--- src/rtl/axi4_slave_wb_bridge.sv ---
// AXI4-Lite slave to pipelined Wishbone B4 master bridge.
// Each AXI read or write becomes exactly one WB cycle. Only one transaction is
// in flight at a time. Write and read requests that arrive together are
// arbitrated round-robin. A WB cycle that hangs is ended by an optional
// timeout that reports SLVERR.
module axi4_slave_wb_bridge #(
    parameter int ADDR_WIDTH = 32,
    parameter int DATA_WIDTH = 32,
    parameter int TIMEOUT    = 255
) (
    input  logic                      wb_clk_i,
    input  logic                      wb_rst_i,
    input  logic                      s_axi_awvalid,
    output logic                      s_axi_awready,
    input  logic [ADDR_WIDTH-1:0]     s_axi_awaddr,
    input  logic                      s_axi_wvalid,
    output logic                      s_axi_wready,
    input  logic [DATA_WIDTH-1:0]     s_axi_wdata,
    input  logic [DATA_WIDTH/8-1:0]   s_axi_wstrb,
    output logic                      s_axi_bvalid,
    input  logic                      s_axi_bready,
    output logic [1:0]                s_axi_bresp,
    input  logic                      s_axi_arvalid,
    output logic                      s_axi_arready,
    input  logic [ADDR_WIDTH-1:0]     s_axi_araddr,
    output logic                      s_axi_rvalid,
    input  logic                      s_axi_rready,
    output logic [DATA_WIDTH-1:0]     s_axi_rdata,
    output logic [1:0]                s_axi_rresp,
    output logic                      wbm_cyc_o,
    output logic                      wbm_stb_o,
    output logic                      wbm_we_o,
    output logic [ADDR_WIDTH-1:0]     wbm_adr_o,
    output logic [DATA_WIDTH-1:0]     wbm_dat_o,
    output logic [DATA_WIDTH/8-1:0]   wbm_sel_o,
    input  logic                      wbm_stall_i,
    input  logic                      wbm_ack_i,
    input  logic                      wbm_err_i,
    input  logic [DATA_WIDTH-1:0]     wbm_dat_i
);
    localparam int STRB_WIDTH = DATA_WIDTH / 8;
    // A zero-width counter is illegal, so TIMEOUT=0 still gets one (unused) bit.
    localparam int CNT_WIDTH = (TIMEOUT > 0) ? $clog2(TIMEOUT + 1) : 1;
    localparam logic [CNT_WIDTH-1:0] CNT_MAX  = CNT_WIDTH'(TIMEOUT);
    localparam logic [CNT_WIDTH-1:0] CNT_LAST = CNT_WIDTH'(TIMEOUT - 1);
    localparam logic [1:0] RESP_OKAY   = 2'b00;
    localparam logic [1:0] RESP_SLVERR = 2'b10;

    typedef enum logic [2:0] {
        IDLE,
        WB_REQ,
        WB_WAIT,
        B_RESP,
        R_RESP
    } state_t;

    state_t                  state;
    state_t                  state_next;
    logic                    last_write;
    logic                    we;
    logic [ADDR_WIDTH-1:0]   adr;
    logic [DATA_WIDTH-1:0]   dat;
    logic [STRB_WIDTH-1:0]   sel;
    logic [1:0]              resp;
    logic [DATA_WIDTH-1:0]   rdata;
    logic [CNT_WIDTH-1:0]    cnt;

    logic                    wr_elig;
    logic                    rd_elig;
    logic                    grant_wr;
    logic                    grant_rd;
    logic                    in_cycle;
    logic                    resp_phase;
    logic                    term_ack;
    logic                    term_err;
    logic                    term_to;
    logic                    term;

    // Arbitration: a write needs both AW and W; on a tie the type not served last wins.
    always_comb begin
        wr_elig  = s_axi_awvalid & s_axi_wvalid;
        rd_elig  = s_axi_arvalid;
        grant_wr = 1'b0;
        grant_rd = 1'b0;
        if ((state == IDLE) && !wb_rst_i) begin
            if (wr_elig && (!rd_elig || !last_write)) begin
                grant_wr = 1'b1;
            end else if (rd_elig) begin
                grant_rd = 1'b1;
            end
        end
    end

    // WB termination: ack/err count once stb has been accepted; err beats ack, and either beats timeout.
    always_comb begin
        in_cycle   = (state == WB_REQ) || (state == WB_WAIT);
        resp_phase = (state == WB_WAIT) || ((state == WB_REQ) && !wbm_stall_i);
        term_err   = resp_phase & wbm_err_i;
        term_ack   = resp_phase & wbm_ack_i & ~wbm_err_i;
        term_to    = in_cycle & ~(term_ack | term_err) & (TIMEOUT != 0) & (cnt == CNT_LAST);
        term       = term_ack | term_err | term_to;
    end

    // State register.
    always_ff @(posedge wb_clk_i or posedge wb_rst_i) begin
        if (wb_rst_i) begin
            state <= IDLE;
        end else begin
            state <= state_next;
        end
    end

    // Next-state logic.
    always_comb begin
        state_next = state;
        case (state)
            IDLE: begin
                if (grant_wr || grant_rd) begin
                    state_next = WB_REQ;
                end
            end
            WB_REQ: begin
                if (term) begin
                    state_next = we ? B_RESP : R_RESP;
                end else if (!wbm_stall_i) begin
                    state_next = WB_WAIT;
                end
            end
            WB_WAIT: begin
                if (term) begin
                    state_next = we ? B_RESP : R_RESP;
                end
            end
            B_RESP: begin
                if (s_axi_bready) begin
                    state_next = IDLE;
                end
            end
            R_RESP: begin
                if (s_axi_rready) begin
                    state_next = IDLE;
                end
            end
            default: state_next = IDLE;
        endcase
    end

    // Request capture, timeout counter and response capture.
    always_ff @(posedge wb_clk_i or posedge wb_rst_i) begin
        if (wb_rst_i) begin
            last_write <= 1'b0;
            we         <= 1'b0;
            adr        <= '0;
            dat        <= '0;
            sel        <= '0;
            resp       <= RESP_OKAY;
            rdata      <= '0;
            cnt        <= '0;
        end else begin
            if (grant_wr) begin
                adr        <= s_axi_awaddr;
                dat        <= s_axi_wdata;
                sel        <= s_axi_wstrb;
                we         <= 1'b1;
                cnt        <= '0;
                last_write <= 1'b1;
            end else if (grant_rd) begin
                adr        <= s_axi_araddr;
                sel        <= '1;
                we         <= 1'b0;
                cnt        <= '0;
                last_write <= 1'b0;
            end else if (in_cycle && (cnt != CNT_MAX)) begin
                cnt <= cnt + 1'b1;
            end
            if (term) begin
                resp <= term_ack ? RESP_OKAY : RESP_SLVERR;
                if (!we) begin
                    rdata <= term_ack ? wbm_dat_i : '0;
                end
            end
        end
    end

    // Handshake and bus outputs decode straight from state so reset clears them at once.
    assign s_axi_awready = grant_wr;
    assign s_axi_wready  = grant_wr;
    assign s_axi_arready = grant_rd;
    assign s_axi_bvalid  = (state == B_RESP);
    assign s_axi_rvalid  = (state == R_RESP);
    assign s_axi_bresp   = resp;
    assign s_axi_rresp   = resp;
    assign s_axi_rdata   = rdata;
    assign wbm_cyc_o     = in_cycle;
    assign wbm_stb_o     = (state == WB_REQ);
    assign wbm_we_o      = we & in_cycle;
    assign wbm_adr_o     = adr;
    assign wbm_dat_o     = dat;
    assign wbm_sel_o     = sel;

endmodule
--- config.mk ---
export PLATFORM = ihp-sg13g2
export DESIGN_NAME = axi4_slave_wb_bridge
export DESIGN_NICKNAME = d
export VERILOG_FILES = /design/src/rtl/axi4_slave_wb_bridge.sv
export SDC_FILE = /design/constraint.sdc
export NUM_CORES = 1
export LEC_CHECK = 0
export ABC_AREA = 1
export ABC_CLOCK_PERIOD_IN_PS = 4900
export BUFFER_PORTS_ARGS = -buffer_cell sg13g2_buf_4
export CORE_MARGIN = 20
export CORE_UTILIZATION = 25
export CTS_BUF_LIST = sg13g2_buf_8
export CTS_CLUSTER_DIAMETER = 60
export DETAILED_ROUTE_END_ITERATION = 12
export GPL_TIMING_DRIVEN = 1
export HOLD_SLACK_MARGIN = 0.08
export REMOVE_ABC_BUFFERS = 1
export SYNTH_ARGS = -nofsm -noshare
export SYNTH_HDL_FRONTEND = slang
export SYNTH_SLANG_ARGS = --single-unit
--- constraint.sdc ---
create_clock -name wb_clk_i -period 4.9 [get_ports wb_clk_i]
set_input_delay 0.98 -clock wb_clk_i [delete_from_list [all_inputs] [get_ports wb_clk_i]]
set_output_delay 0.98 -clock wb_clk_i [all_outputs]
set_load 0.1 [all_outputs]
==> After elaboration in Yosys (flattened, before gate mapping) <==
Cells that the tools add are included.
{ "word_totals": {"output_inout_bits": 112, "mem_bits_ro": 0, "reg_bits": 114, "word_cells": 73, "ramBits": 0, "mem_count": 0, "in_bits": 142, "latch_bits": 0} }
{ "op_classes": {"mux": 24, "reduce_logical": 17, "add_sub_neg": 1, "shift": 0, "mul": 0, "n_div": 0, "bitwise_logic": 12, "n_lt_le_gt_ge": 0, "eq_ne": 11} }
{ "op_table": {"columns": ["op", "n"], "rows": [
  ["32-bit 2-to-1 mux", 3],
  ["8-bit 2-to-1 mux", 3],
  ["3-bit 2-to-1 mux", 7],
  ["3-bit case mux with 5 select lines", 1],
  ["8-bit by 1-bit adder with 8-bit output (second input constant)", 1],
  ["8-bit == test (second input constant)", 1],
  ["4-bit 2-to-1 mux", 2],
  ["8-bit != test (second input constant)", 1],
  ["1-bit bitwise AND", 7],
  ["1-bit 2-to-1 mux", 7],
  ["3-bit by 2-bit == test with 1-bit output (second input constant)", 2],
  ["2-bit by 1-bit != test with 1-bit output (second input constant)", 3],
  ["5-bit AND reduction", 1],
  ["1-bit logical AND", 4],
  ["1-bit zero test", 4],
  ["1-bit logical OR", 4],
  ["3-bit by 1-bit == test with 1-bit output (second input constant)", 1],
  ["3-bit == test (second input constant)", 1],
  ["3-bit zero test", 1],
  ["3-bit by 2-bit != test with 1-bit output (second input constant)", 1],
  ["1-bit NOT", 3],
  ["3-bit nonzero test", 1],
  ["2-bit 2-to-1 mux", 1],
  ["2-bit != test (second input constant)", 1],
  ["other kinds (3)", 4]
]} }

==> Logic depth before layout (Yosys ltp) <==
Gate-level depths: netlist (run 1).
{ "logic_depth": {"depth_word": 12, "ltp_mapped": 10, "ltp_nobuf": 10} }

==> Worst setup path after synthesis (run 1) <==
No wires, ideal clock.
{ "synth_path": {"path_type": "in2out", "from": "in wb_rst_i", "to": "out s_axi_arready", "path_buffers": 0, "required_time_ns": 3.920, "path_stages": 3, "arrival_time_ns": 4.073, "path_slack_ns": -0.153, "path_cell_list": "inv_1 nand3_1 nor3_1"} }
{ "synth_via": {"elab_chain_len": 3} }
{ "synth_lines": {"columns": ["item", "line_no", "source"], "rows": [
  ["start: declaration", "12", "input logic wb_rst_i,"],
  ["1-bit zero test (no source line)", null, null],
  ["1-bit logical AND", "85", "if ((state == IDLE) && !wb_rst_i) begin"],
  ["1-bit 2-to-1 mux", "85", null],
  ["end: declaration", "24", "output logic s_axi_arready,"]
]} }
Every way passes these cells.

==> Worst setup path in the final report (run 1) <==
{ "layout_path": {"from": "in wb_rst_i", "to": "out s_axi_wready"} }
{ "layout_via": {"elab_chain_len": 3} }
{ "layout_lines": {"columns": ["item", "line_no", "source"], "rows": [
  ["1-bit zero test (no source line)", null, null],
  ["1-bit logical AND", "85", null],
  ["1-bit 2-to-1 mux", "85", null],
  ["end: declaration", "17", "output logic s_axi_wready,"]
]} }
Every way passes these cells.

==> results.md, run 1 <==
- The post-detailed-route wirelength per cell is just over 30 um.
- The checks that failed: fanout limit.
- The standard-cell row count is 49.
- For this run, the total global-route usage over all layers was measured as 0.0659.
- The leakage component of the power is 1450 nW.
- For this design, the CTS-stage hold fixing added 0 buffers.
- The flow ran to the end, but the final reports show violations.
- Measured on the finished design, the core utilization comes to 0.398.
- Power spread over the standard cell area amounts to about 400 nW/um^2.
- roughly 250 I/O pins were placed.
- The endpoint arrival time on the critical path is between 1.5 and 2 ns.
- The switching component of the power is 2.35 mW.
- The pre-CTS setup slack is just under 2 ns.
- The most used flip-flop cell after synthesis is dfrbpq_1.
- The number of global-route vias before repair is about 5000.
- For this configuration, the core starts out at a cell density of 0.259.
- The count of nets left with antenna violations once routing finished came out at 0.
- The total area inside the core boundary comes to between 30000 and 40000 sq um.
- After synthesis the cells add up to between 9000 and 10000 sq um.
- The TritonCTS buffer count is 49.
- The number of antenna violations at the first check in global routing is 0.
- The layout-stage area growth over the synthesis result is 53.8%.
- Walking the worst path, the cells encountered are buf_4 -> inv_1 -> nand3_1 -> nor2_1 -> buf_1 -> buf_4.
- The post-DP HPWL is around 22 mm.
- The flop and latch count out of synthesis is 113.
- The routed layout has 4589 vias.
- Of the total power, the share spent switching nets is 0.420.
- In this run the clock root is driven by a buf_8.
- From left edge to right edge, the die measures between 200 and 250 um.
- The TritonCTS sink count is 113.
- In this run the worst hold path is classified as reg2reg.
- After detailed routing, the total wire length is 26.5 mm.
- During tapcell insertion the tool placed 0 well taps.
- The relative contribution of combinational cells to total power is 0.448.
- Headroom to the max-slew limit came out at 0.899.
- After detailed routing, the number of vias per cell comes to about 5.3.
- Of the total power, the clock network draws 0.194.
- In the synthesized netlist, the number of instances is just over 500.
- Once the clock tree was built, the resizer swapped 0 gates to a different size.
- The worst setup path is captured at an output port.
- The die footprint is roughly 54000 sq um.
- The number of max-fanout violations in the final report is 1.
- The number of diodes is 0.
- The critical path is of the in2out type.
- Across the VDD grid, the largest voltage drop is slightly above 5 mV.
- The total negative setup slack is 0 ns.
- The tightest hold path in the finished design has a slack of ~0.29 ns.
- Of the synthesized area, sequential elements account for 0.605.
- For the worst setup path, the data required time is about 3.9 ns.
- Setup repair after global routing left no endpoint under its margin.
- The CTS tree is done.
- In the finished design, the share of the clock period the worst path needs comes to 0.589.
- In the final layout, the share of cells above drive strength 1 is 0.364.
- The detailed router finished its first iteration with approximately 170 violations.
- The clock-pin transition on the worst setup and hold timing paths is 0.02 ns.
- Once the clock tree was built, the setup fixing pass inserted 0 buffers.
- The clock passes through at most 3 buffers.
- Summing all placed instances gives a cell area of between 10000 and 15000 sq um.
- The post-route minimum period is a little under 3 ns.
- The sort of element at the start of the critical path is an input port.
- The H-tree generated during clock tree synthesis spans 5 levels.
- The total setup violations reported at the end of the flow is 0.
- For this run, the slowest stage of the critical path takes 0.23 ns.
- Routability-driven placement finished with a final weighted congestion of 0.587.
- The maximum fanout count along the critical path is 8.
- After synthesis, the netlist uses 25 different library cells.
- At the later pin of the worst-skew pair, clock insertion delay measures 0.30 ns.
- The largest net degree at the start of global routing is 17.
- The slowest stage of the critical path is the buf_4 cell.
- The DRC violations left is 0.
- For the pin with the worst max-slew slack, the measured transition is 0.254 ns.
- In the final design database the tool counted 988 nets.
- The number of failing hold endpoints at the final stage is 0.
- The count of input and output buffers is approximately 250.
- Cell internal power was estimated by the tool at around 3.2 mW.
- Max-cap violations in this run came to 0.
- For this run, the number of Yosys warnings is 1.
- The first global-routing pass estimated 38.8 mm of wire.
- The post-route clock skew is 0.00594 ns.
- The total overflow left after global routing is 0.
- The final worst slack is 2.01 ns.
- The mean cell area of the mapped netlist is 17.6 sq um.
- Timing would allow up to 346 MHz.
- With fillers left out, the area of the finished cells amounts to roughly 14000 sq um.
- The register share of total power is 0.358.
- The number of pins with negative max-slew slack in the final report is 0.
- The first-pass detailed-route iteration total is 4.
- The y dimension of the die is around 230 um.
- The most frequent cell on the critical path is buf_4.
-- critical path: cells and delay by family --
| kind | cells | cell delay [ns] |
|---|---|---|
| AND/OR/NAND/NOR | 2 | 0.35 |
| buffers and inverters | 4 | 0.57 |
-- routing by layer --
layer   track usage  routed length (um)
Metal4      0.00146                 556
Metal2        0.179               15600
Metal3       0.0927               10400
Metal5            0                   0
-- Yosys cell counts (4+ instances only) --
master    instances  area (sq um)
nor2_1           47           341
dfrbpq_1        113          5540
inv_2             4          29.0
buf_8             4          94.3
buf_4             6          87.1
inv_1            61           332
nand2_1          87           631
nand3_1           6          54.4
a21oi_1           5          45.4
nor3_1            6          54.4
mux2_1           32           581
buf_2            13           118
o21ai_1         104           943
a22oi_1           4          43.4
nand2_2           7          76.2
buf_1             6          43.5
-- stage by stage --
| step | instances | total power, mW |
|---|---|---|
| 3_5_place_dp | 795 | 4.53 |
| 4_1_cts | 859 | 5.63 |
| 2_1_floorplan | 491 | 3.77 |
| 6_report | 859 | 5.58 |
| 3_3_place_gp | 795 | 4.52 |
| 5_1_grt | 859 | 5.79 |
-- area by class of cell --
class                   instances  area, sq um
fillers                      2190        21300
flip-flops and latches        113         5540
repair buffers                304         4030
multi-input cells             311         2910
clock buffers                  49         1160
inverters                      65          361
clock inverters                15         81.6
tie cells                       2         14.5
-- worst paths after layout --
kind | depth (start not counted) | endpoint | slack (ns) | from
min reg2reg | 2 | cnt[6]$_DFFE_PP0P_ | 0.29 | cnt[6]$_DFFE_PP0P_
max in group asynchronous | 8 | wbm_dat_o[4]$_DFFE_PP0P_ | 2.56 | wb_rst_i
min | 2 | cnt[6]$_DFFE_PP0P_ | 0.29 | cnt[6]$_DFFE_PP0P_
max reg2reg | 9 | wbm_adr_o[19]$_DFFE_PP0P_ | 3.06 | state[1]$_DFFE_PP0P_
min in group asynchronous | 3 | s_axi_rdata[9]$_DFFE_PP0P_ | 1.14 | wb_rst_i
max | 6 | s_axi_wready | 2.01 | wb_rst_i
-- cell families (layout without fill, tap and decap cells) --
kind of cell,after synthesis,after routing,share of synthesized area
AO/OA/AOI/OAI,114,114,0.114
XOR/XNOR,1,1,0.00159
buffers and inverters,94,433,0.0769
flip-flops,113,113,0.605
multiplexers,32,32,0.0634
other,1,2,0.000793
AND/OR/NAND/NOR,164,164,0.139
-- power groups by stage --
stage          Sequential, mW  Combinational (mW)  Clock [mW]
2_1_floorplan            3.32               0.443           0
3_3_place_gp             2.01                2.51           0
3_5_place_dp             2.01                2.52           0
4_1_cts                  2.01                2.52        1.10
5_1_grt                  2.04                2.60        1.15
6_report                 2.00                2.50        1.08
-- state kept, by name (all words and copies together), names as in the netlist --
register and flops:
s_axi_rdata 32, wbm_adr_o 32, wbm_dat_o 32, cnt 8
wbm_sel_o 4, state 3, s_axi_bresp 1, we 1
-- layout by cell type, fill, tap and decap left out, types with 5 or more instances in the layout --
cell type,instances
a21oi_1,5
buf_1,53
buf_4,251
buf_8,49
dfrbpq_1,113
inv_1,76
mux2_1,32
nand2_1,87
nand2_2,7
nand3_1,6
nor2_1,47
nor3_1,6
o21ai_1,104
(Power assumes the default switching activity.)
==> inputs of run 2 (changes only) <==
- ABC_CLOCK_PERIOD_IN_PS: 4900 -> 3000
- clock period: 4.9 -> 3 ns (I/O delays scaled with it)
==> run 2 against run 1 <==
  * Die area is the same
  * Combinational power grew 63%
  * Highest routed layer unchanged
  * First-iteration DRC count grew 20%
  * Register-to-register slack lost 1.8 ns
  * Non-clock buffer count is the same
  * Setup slack lost 1.2 ns
  * Total power grew 63%
  * Via count shrank 0.35%
  * The flow still finishes with violations (fanout limit)
  * Critical path type unchanged
==> results.md, run 2 (synthesized netlist as in run 1, its figures left out) <==
- By instance count, the cell type seen most on the critical path is buf_4.
- Headroom to the max-slew limit came out at 0.802.
- The total setup violations reported at the end of the flow is 0.
- TritonCTS built the clock tree.
- Traced cell by cell, the critical path runs through buf_4 -> inv_1 -> nand3_1 -> nor2_1 -> buf_4.
- STA puts the critical path data arrival time at 1.62 ns.
- In the final layout, the share of cells above drive strength 1 is 0.366.
- The post-DP HPWL is 21.9 mm.
- The instance area after placement is 12900 sq um.
- The number of pins with negative max-slew slack in the final report came to 0.
- The run finished, with violations left.
- The library cells used most frequently in the layout, excluding fill and tap cells, are buf_4, dfrbpq_1, o21ai_1.
- The number of antenna-violating nets in the routed design is 0.
- Including well taps, the total number of placed cells is 795.
- The number of gates resized after CTS is 0.
- The chip width is 231 um.
- Broken down by cell family, the worst path's largest delay share belongs to simple AND/OR/NAND/NOR gates.
- The final reports fail on fanout limit.
- No sink is reached through more buffers than the 3 on the longest clock path.
- The number of standard cells in the final layout excluding fillers is 859.
- For this run, the total global-route usage over all layers was measured as 0.0664.
- The total negative setup slack is 0 ns.
- The number of failing hold endpoints at the final stage is 0.
- In the routed design, unresolved DRC markers number 0.
- The end-of-flow core utilization is 0.398.
- The switching component of the power is between 3 and 4 mW.
- The largest single stage delay on the critical path is around 0.43 ns.
- Across the run, the number of max-cap violations was 0.
- At the end of routability-driven placement, the weighted congestion stood at ~0.58.
- Setup repair after global routing left no endpoint under its margin.
- The pre-CTS setup slack is 0.701 ns.
- Of the total power, the share spent switching nets is 0.419.
- The filler cell count in the final layout is roughly 2200.
- The maximum fanout count along the critical path is 8.
- The count of nets after finishing is approximately 990.
- The cell at the root of the clock tree is buf_8.
- Entering global routing, the biggest net connects 17 pins.
- The well-tap cell count is 0.
- The number of max-fanout violations in the final report was 1.
- For this configuration, the core starts out at a cell density of 0.259.
- The post-detailed-route wirelength per cell is between 30 and 40 um.
- For this run, the detailed router's first-pass iteration total came to 4.
- Dividing the detail-routed via count by the number of cells gives 5.32.
- The most common library cell in the layout ignoring fill and taps is buf_4.
- Summed over all cells, the static leakage comes to between 1000 and 1500 nW.
- The transition time at the pin with the least slew margin is a little under 0.5 ns.
- The insertion delay to the later sink of the worst-skew pair is roughly 0.30 ns.
- The internal power is 5.29 mW.
- Compared with the post-synthesis result, the final layout area differs by 53.9%.
- The tightest min-delay check is of the reg2reg type.
- The die covers 53500 sq um.
- The part of the total power dissipated in the clock network is 0.194.
- The H-tree was split into 5 levels.
- The slowest cell on the critical path is nor2_1.
- The standard-cell row count is between 40 and 50.
- The sort of element at the start of the critical path is an input port.
- The routed wire length is between 20 and 30 mm.
- The remaining global-route overflow is 0.
- The critical path class is in2out.
- The total power divided by cell area is between 600 and 700 nW/um^2.
- Across all layers, the routed design uses about 4600 vias.
- The worst voltage drop across the vdd grid is between 4 and 5 mV.
- The number of global-route vias before repair is around 5100.
- The count of input and output buffers is 251.
- The register share of total power is 0.359.
- The first global-routing pass estimated around 39 mm of wire.
- The y dimension of the die is about 230 um.
- Counting every sink on the clock net gives between 100 and 150.
- The maximum clock frequency is approximately 450 MHz.
- Between clock sinks in the finished design, the worst skew comes to ~0.0051 ns.
- The post-route cell area is roughly 14000 sq um.
- The I/O pin count is 254.
- In this run the post-CTS setup repair buffer count came out at 0.
- The critical path data required time is 2.40 ns.
- Counting I/O delays and the setup requirement, the final critical path takes 2.22 ns.
- 0 antenna diodes ended up in the layout.
- The number of antenna violations at the first check in global routing came to 0.
- The first-iteration detailed-routing DRC count is 201.
- Setup slack on the critical path of the routed design comes to roughly 0.8 ns.
- The critical path contains buffers and inverters numbering 3 combined.
- Overall power consumption after layout is estimated at slightly above 9 mW.
- The core outline area is roughly 35000 sq um.
- For this design, the CTS-stage hold fixing added 0 buffers.
- The smallest hold slack is roughly 0.29 ns.
- STA classifies the critical path endpoint as an output port.
- The clock-pin transition on the worst setup and hold timing paths is approximately 0.020 ns.
- The share of total power dissipated in combinational logic is 0.447.
- The TritonCTS buffer count is a little under 50.
- The portion of the clock cycle consumed by the worst path in the final layout is 0.741.
run 2: cell types whose count changed in the layout (fill, tap and decap cells not counted):
cell   change
buf_1      -1
buf_2      +1
run 2: power groups by stage:
stage	combinational, mW	sequential [mW]	clock (mW)
floorplan	0.723	5.43	0
finish	4.07	3.27	1.76
detailed placement	4.11	3.29	0
CTS	4.11	3.28	1.79
global placement	4.09	3.29	0
global route	4.25	3.33	1.88
run 2: metal layers:
metal / routed length (um) / track usage / vias to the layer above
Metal1: - / - / 2430
Metal2: 15200 / 0.173 / 2090
Metal3: 10700 / 0.0982 / 53
Metal4: 602 / 0.00227 / 0
Metal5: 0 / 0 / -
run 2: cell type report:
cell class,count,area (sq um),share of cell area
Sequential cell,113,5540,0.393
Timing Repair Buffer,304,4030,0.286
Multi-Input combinational cell,311,2910,0.207
Inverter,65,361,0.0256
Clock inverter,15,81.6,0.00580
Clock buffer,49,1160,0.0820
Tie cell,2,14.5,0.00103
run 2: worst paths after layout:
check	from	end	slack [ns]	depth (start not counted)
min	cnt[6]$_DFFE_PP0P_	cnt[6]$_DFFE_PP0P_	0.29	2
max in group asynchronous	wb_rst_i	wbm_dat_o[2]$_DFFE_PP0P_	1.31	7
min reg2reg	cnt[6]$_DFFE_PP0P_	cnt[6]$_DFFE_PP0P_	0.29	2
max reg2reg	state[1]$_DFFE_PP0P_	wbm_adr_o[11]$_DFFE_PP0P_	1.27	7
max	wb_rst_i	s_axi_awready	0.78	5
min in group asynchronous	wb_rst_i	wbm_adr_o[1]$_DFFE_PP0P_	0.79	3
run 2: worst register-to-register path: stages, from the launching register on:
cell and delay (ns):
dfrbpq_1 0.21, nor2_2 0.11, nand3_1 0.15, nor2_1 0.43
buf_1 0.30, buf_1 0.22, o21ai_1 0.10, o21ai_1 0.09
==> inputs of run 3 (changes only) <==
- ABC_CLOCK_PERIOD_IN_PS: 3000 -> 2250
- clock period: 3 -> 2.25 ns (I/O delays scaled with it)
==> run 3 against run 2 <==
  * The flow still finishes with violations (fanout limit)
  * Setup slack worse by 0.41 ns
  * Non-clock buffer count grew 5
  * Critical path depth down 1
  * Clock-buffer cell count stayed put
  * Sequential share of layout area down 0.21 points
  * Via count increased by 0.50%
  * Clock power increased by 34%
  * Routed wire length grew 1.4%
  * Sequential power is 34% higher
  * Total power rose by 34%
  * Largest cell class unchanged
==> results.md, run 3 (synthesized netlist as in run 1, its figures left out) <==
- The run finished, with violations left.
- The checks that failed: fanout limit.
- The number of failing hold endpoints at the final stage is 0.
- The routed wire length is 26.9 mm.
- The worst-case IR drop observed on VDD is approximately 13 mV.
- The Metal2 wire length is roughly 16 mm.
- Prior to clock tree synthesis, the placed netlist has a worst setup slack of 0.225 ns.
- Across the whole layout, storage elements account for around 5500 sq um.
- The total negative setup slack is 0 ns.
- In the routed design, unresolved DRC markers number 0.
- Setup repair after global routing left no endpoint under its margin.
- The layout-stage area growth over the synthesis result is 54.7%.
- Clock skew on the completed layout was measured at roughly 0.0096 ns.
- The well-tap cell count is 0.
- The I/O pin count is 254.
- The post-DP HPWL is approximately 22 mm.
- The placer's final routability congestion estimate is between 0.5 and 0.6.
- The remaining max-slew budget at the tightest pin is 0.836.
- The effective utilization at floorplan is 0.259.
- The y dimension of the die is ~230 um.
- The multi-input combinational cells in the finished layout cover a total of between 2000 and 3000 sq um.
- The first-iteration detailed-routing DRC count is approximately 230.
- The number of antenna violations at the first check in global routing is 0.
- The portion of the clock cycle consumed by the worst path in the final layout is 0.838.
- The worst setup path endpoint is s_axi_wready.
- Summing all placed instances gives a cell area of ~13000 sq um.
- Along the worst path, the maximum fanout reaches 6.
- The worst path meets setup with about 0.36 ns of slack.
- For the finished layout, the period the worst path requires is 1.89 ns.
- The total setup violations reported at the end of the flow is 0.
- The filler cell count in the final layout is around 2200.
- At the end of the flow, the number of nets in the layout was between 900 and 1000.
- The die footprint is between 50000 and 60000 sq um.
- The critical register-to-register path endpoint is wbm_dat_o[18]$_DFFE_PP0P_.
- The TritonCTS sink count is 113.
- The transition time at the pin with the least slew margin is approximately 0.41 ns.
- Leaving out fill and tap cells, the most frequent cells in the layout are buf_4, dfrbpq_1, o21ai_1.
- The number of pins with negative max-slew slack in the final report is 0.
- The standard-cell row count is 49.
- Detailed routing placed a total of between 400 and 500 um of wire on Metal4.
- Timing would allow up to ~530 MHz.
- The first global-routing pass estimated 39.2 mm of wire.
- The total routing resource utilization after global routing is 0.0665.
- Measured in cells, the most critical reg-to-reg path has a length of 6.
- The routed length on Metal3 is roughly 11 mm.
- The number of antenna-violating nets in the routed design is 0.
- The most common library cell in the layout ignoring fill and taps is buf_4.
- The end-of-flow core utilization is 0.400.
- CTS placed an instance of buf_8 at the clock tree root.
- The startpoint of the worst register-to-register path is state[1]$_DFFE_PP0P_.
- The count of input and output buffers is 251.
- The later pin in the worst-skew pair is clocked with a latency of around 0.3 ns.
- The element type at the critical path end is an output port.
- Along the worst hold path, the cell count comes to 2.
- The clock-pin transition on the worst setup and hold timing paths is approximately 0.020 ns.
- The core region is 35400 sq um.
- The most critical setup path has its startpoint at state[1]$_DFFE_PP0P_.
- The min-delay analysis places its worst path in the category reg2reg.
- The post-CTS setup buffer count is 0.
- The critical path is of the reg2out type.
- After clock tree synthesis, the repair step resized 0 gates.
- The CTS tree is done.
- After detailed routing, the average wire length per cell comes to between 30 and 40 um.
- The clock tree buffer depth is 3.
- For this run the aggregate overflow at the end of global routing stands at 0.
- The via-per-instance ratio is between 5 and 6.
- In this run the static leakage power is 1440 nW.
- The critical path data required time is roughly 1.8 ns.
- The TritonCTS buffer count is 49.
- The endpoint arrival time on the critical path is around 1.4 ns.
- For this design, the CTS-stage hold fixing added 0 buffers.
- The H-tree generated during clock tree synthesis spans 5 levels.
- The number of max-fanout violations in the final report came to 1.
- Power spread over the standard cell area amounts to between 800 and 900 nW/um^2.
- The share of layout cells above drive strength 1 is 0.367.
- The number of diodes is 0.
- The via count is between 4000 and 5000.
- The first detailed-routing pass took 4 iterations.
- After routing the design area is ~14000 sq um.
- The max-capacitance violation count is 0.
- The minimum setup slack among reg-to-reg paths is roughly 0.65 ns.
- The number of global-route vias before repair is around 5000.
- In this run the horizontal extent of the chip is between 200 and 250 um.
- The smallest hold slack is between 0.2 and 0.3 ns.
- The largest net degree at the start of global routing is 17.
- STA classifies the critical path startpoint as a register.
run 3: cell count changes in the layout (fill, tap and decap cells not counted):
cell and change:
buf_1 +2, buf_8 +2, buf_4 +1
run 3: area by class of cell:
cell class,instances,share of cell area
timing repair buffer,309,0.290
tie,2,0.00102
inverter,65,0.0255
multi-input combinational,311,0.205
sequential,113,0.391
clock buffer,49,0.0816
clock inverter,15,0.00576
run 3: critical path, cell delays in order, from the launching register on:
cell and delay, ns:
dfrbpq_1 0.21, nor2_2 0.12, nand3_1 0.15, nor2_1 0.36
buf_4 0.30
run 3: power breakdown:
group | switching (mW) | internal, mW | total, mW
Sequential | 0.366 | 4.01 | 4.38
Combinational | 4.01 | 1.44 | 5.45
Clock | 0.744 | 1.61 | 2.35
run 3: worst min path at each step:
stage / from / to / slack (ns)
after global routing: wbm_dat_i[30] / s_axi_rdata[30]$_DFFE_PP0P_ / 0.30
after CTS: wbm_adr_o[1]$_DFFE_PP0P_ / wbm_adr_o[1]$_DFFE_PP0P_ / 0.29
after floorplan: cnt[6]$_DFFE_PP0P_ / cnt[6]$_DFFE_PP0P_ / 0.27
final: wbm_adr_o[1]$_DFFE_PP0P_ / wbm_adr_o[1]$_DFFE_PP0P_ / 0.29
after global placement: wbm_adr_o[25]$_DFFE_PP0P_ / wbm_adr_o[25]$_DFFE_PP0P_ / 0.28
after detailed placement: wbm_adr_o[1]$_DFFE_PP0P_ / wbm_adr_o[1]$_DFFE_PP0P_ / 0.28
run 3: per-layer routing:
metal,vias to the layer above,track usage,share of wire
Metal2,2085,0.178,0.58
Metal3,68,0.0972,0.40
Metal4,4,0,0.015
Metal1,2439,-,-
Metal5,-,0,0.00045
run 3: through the flow:
step	cells	power, mW
floorplan	491	8.20
CTS	864	12.3
detailed placement	800	9.89
global placement	800	9.87
global route	864	12.6
finish	864	12.2
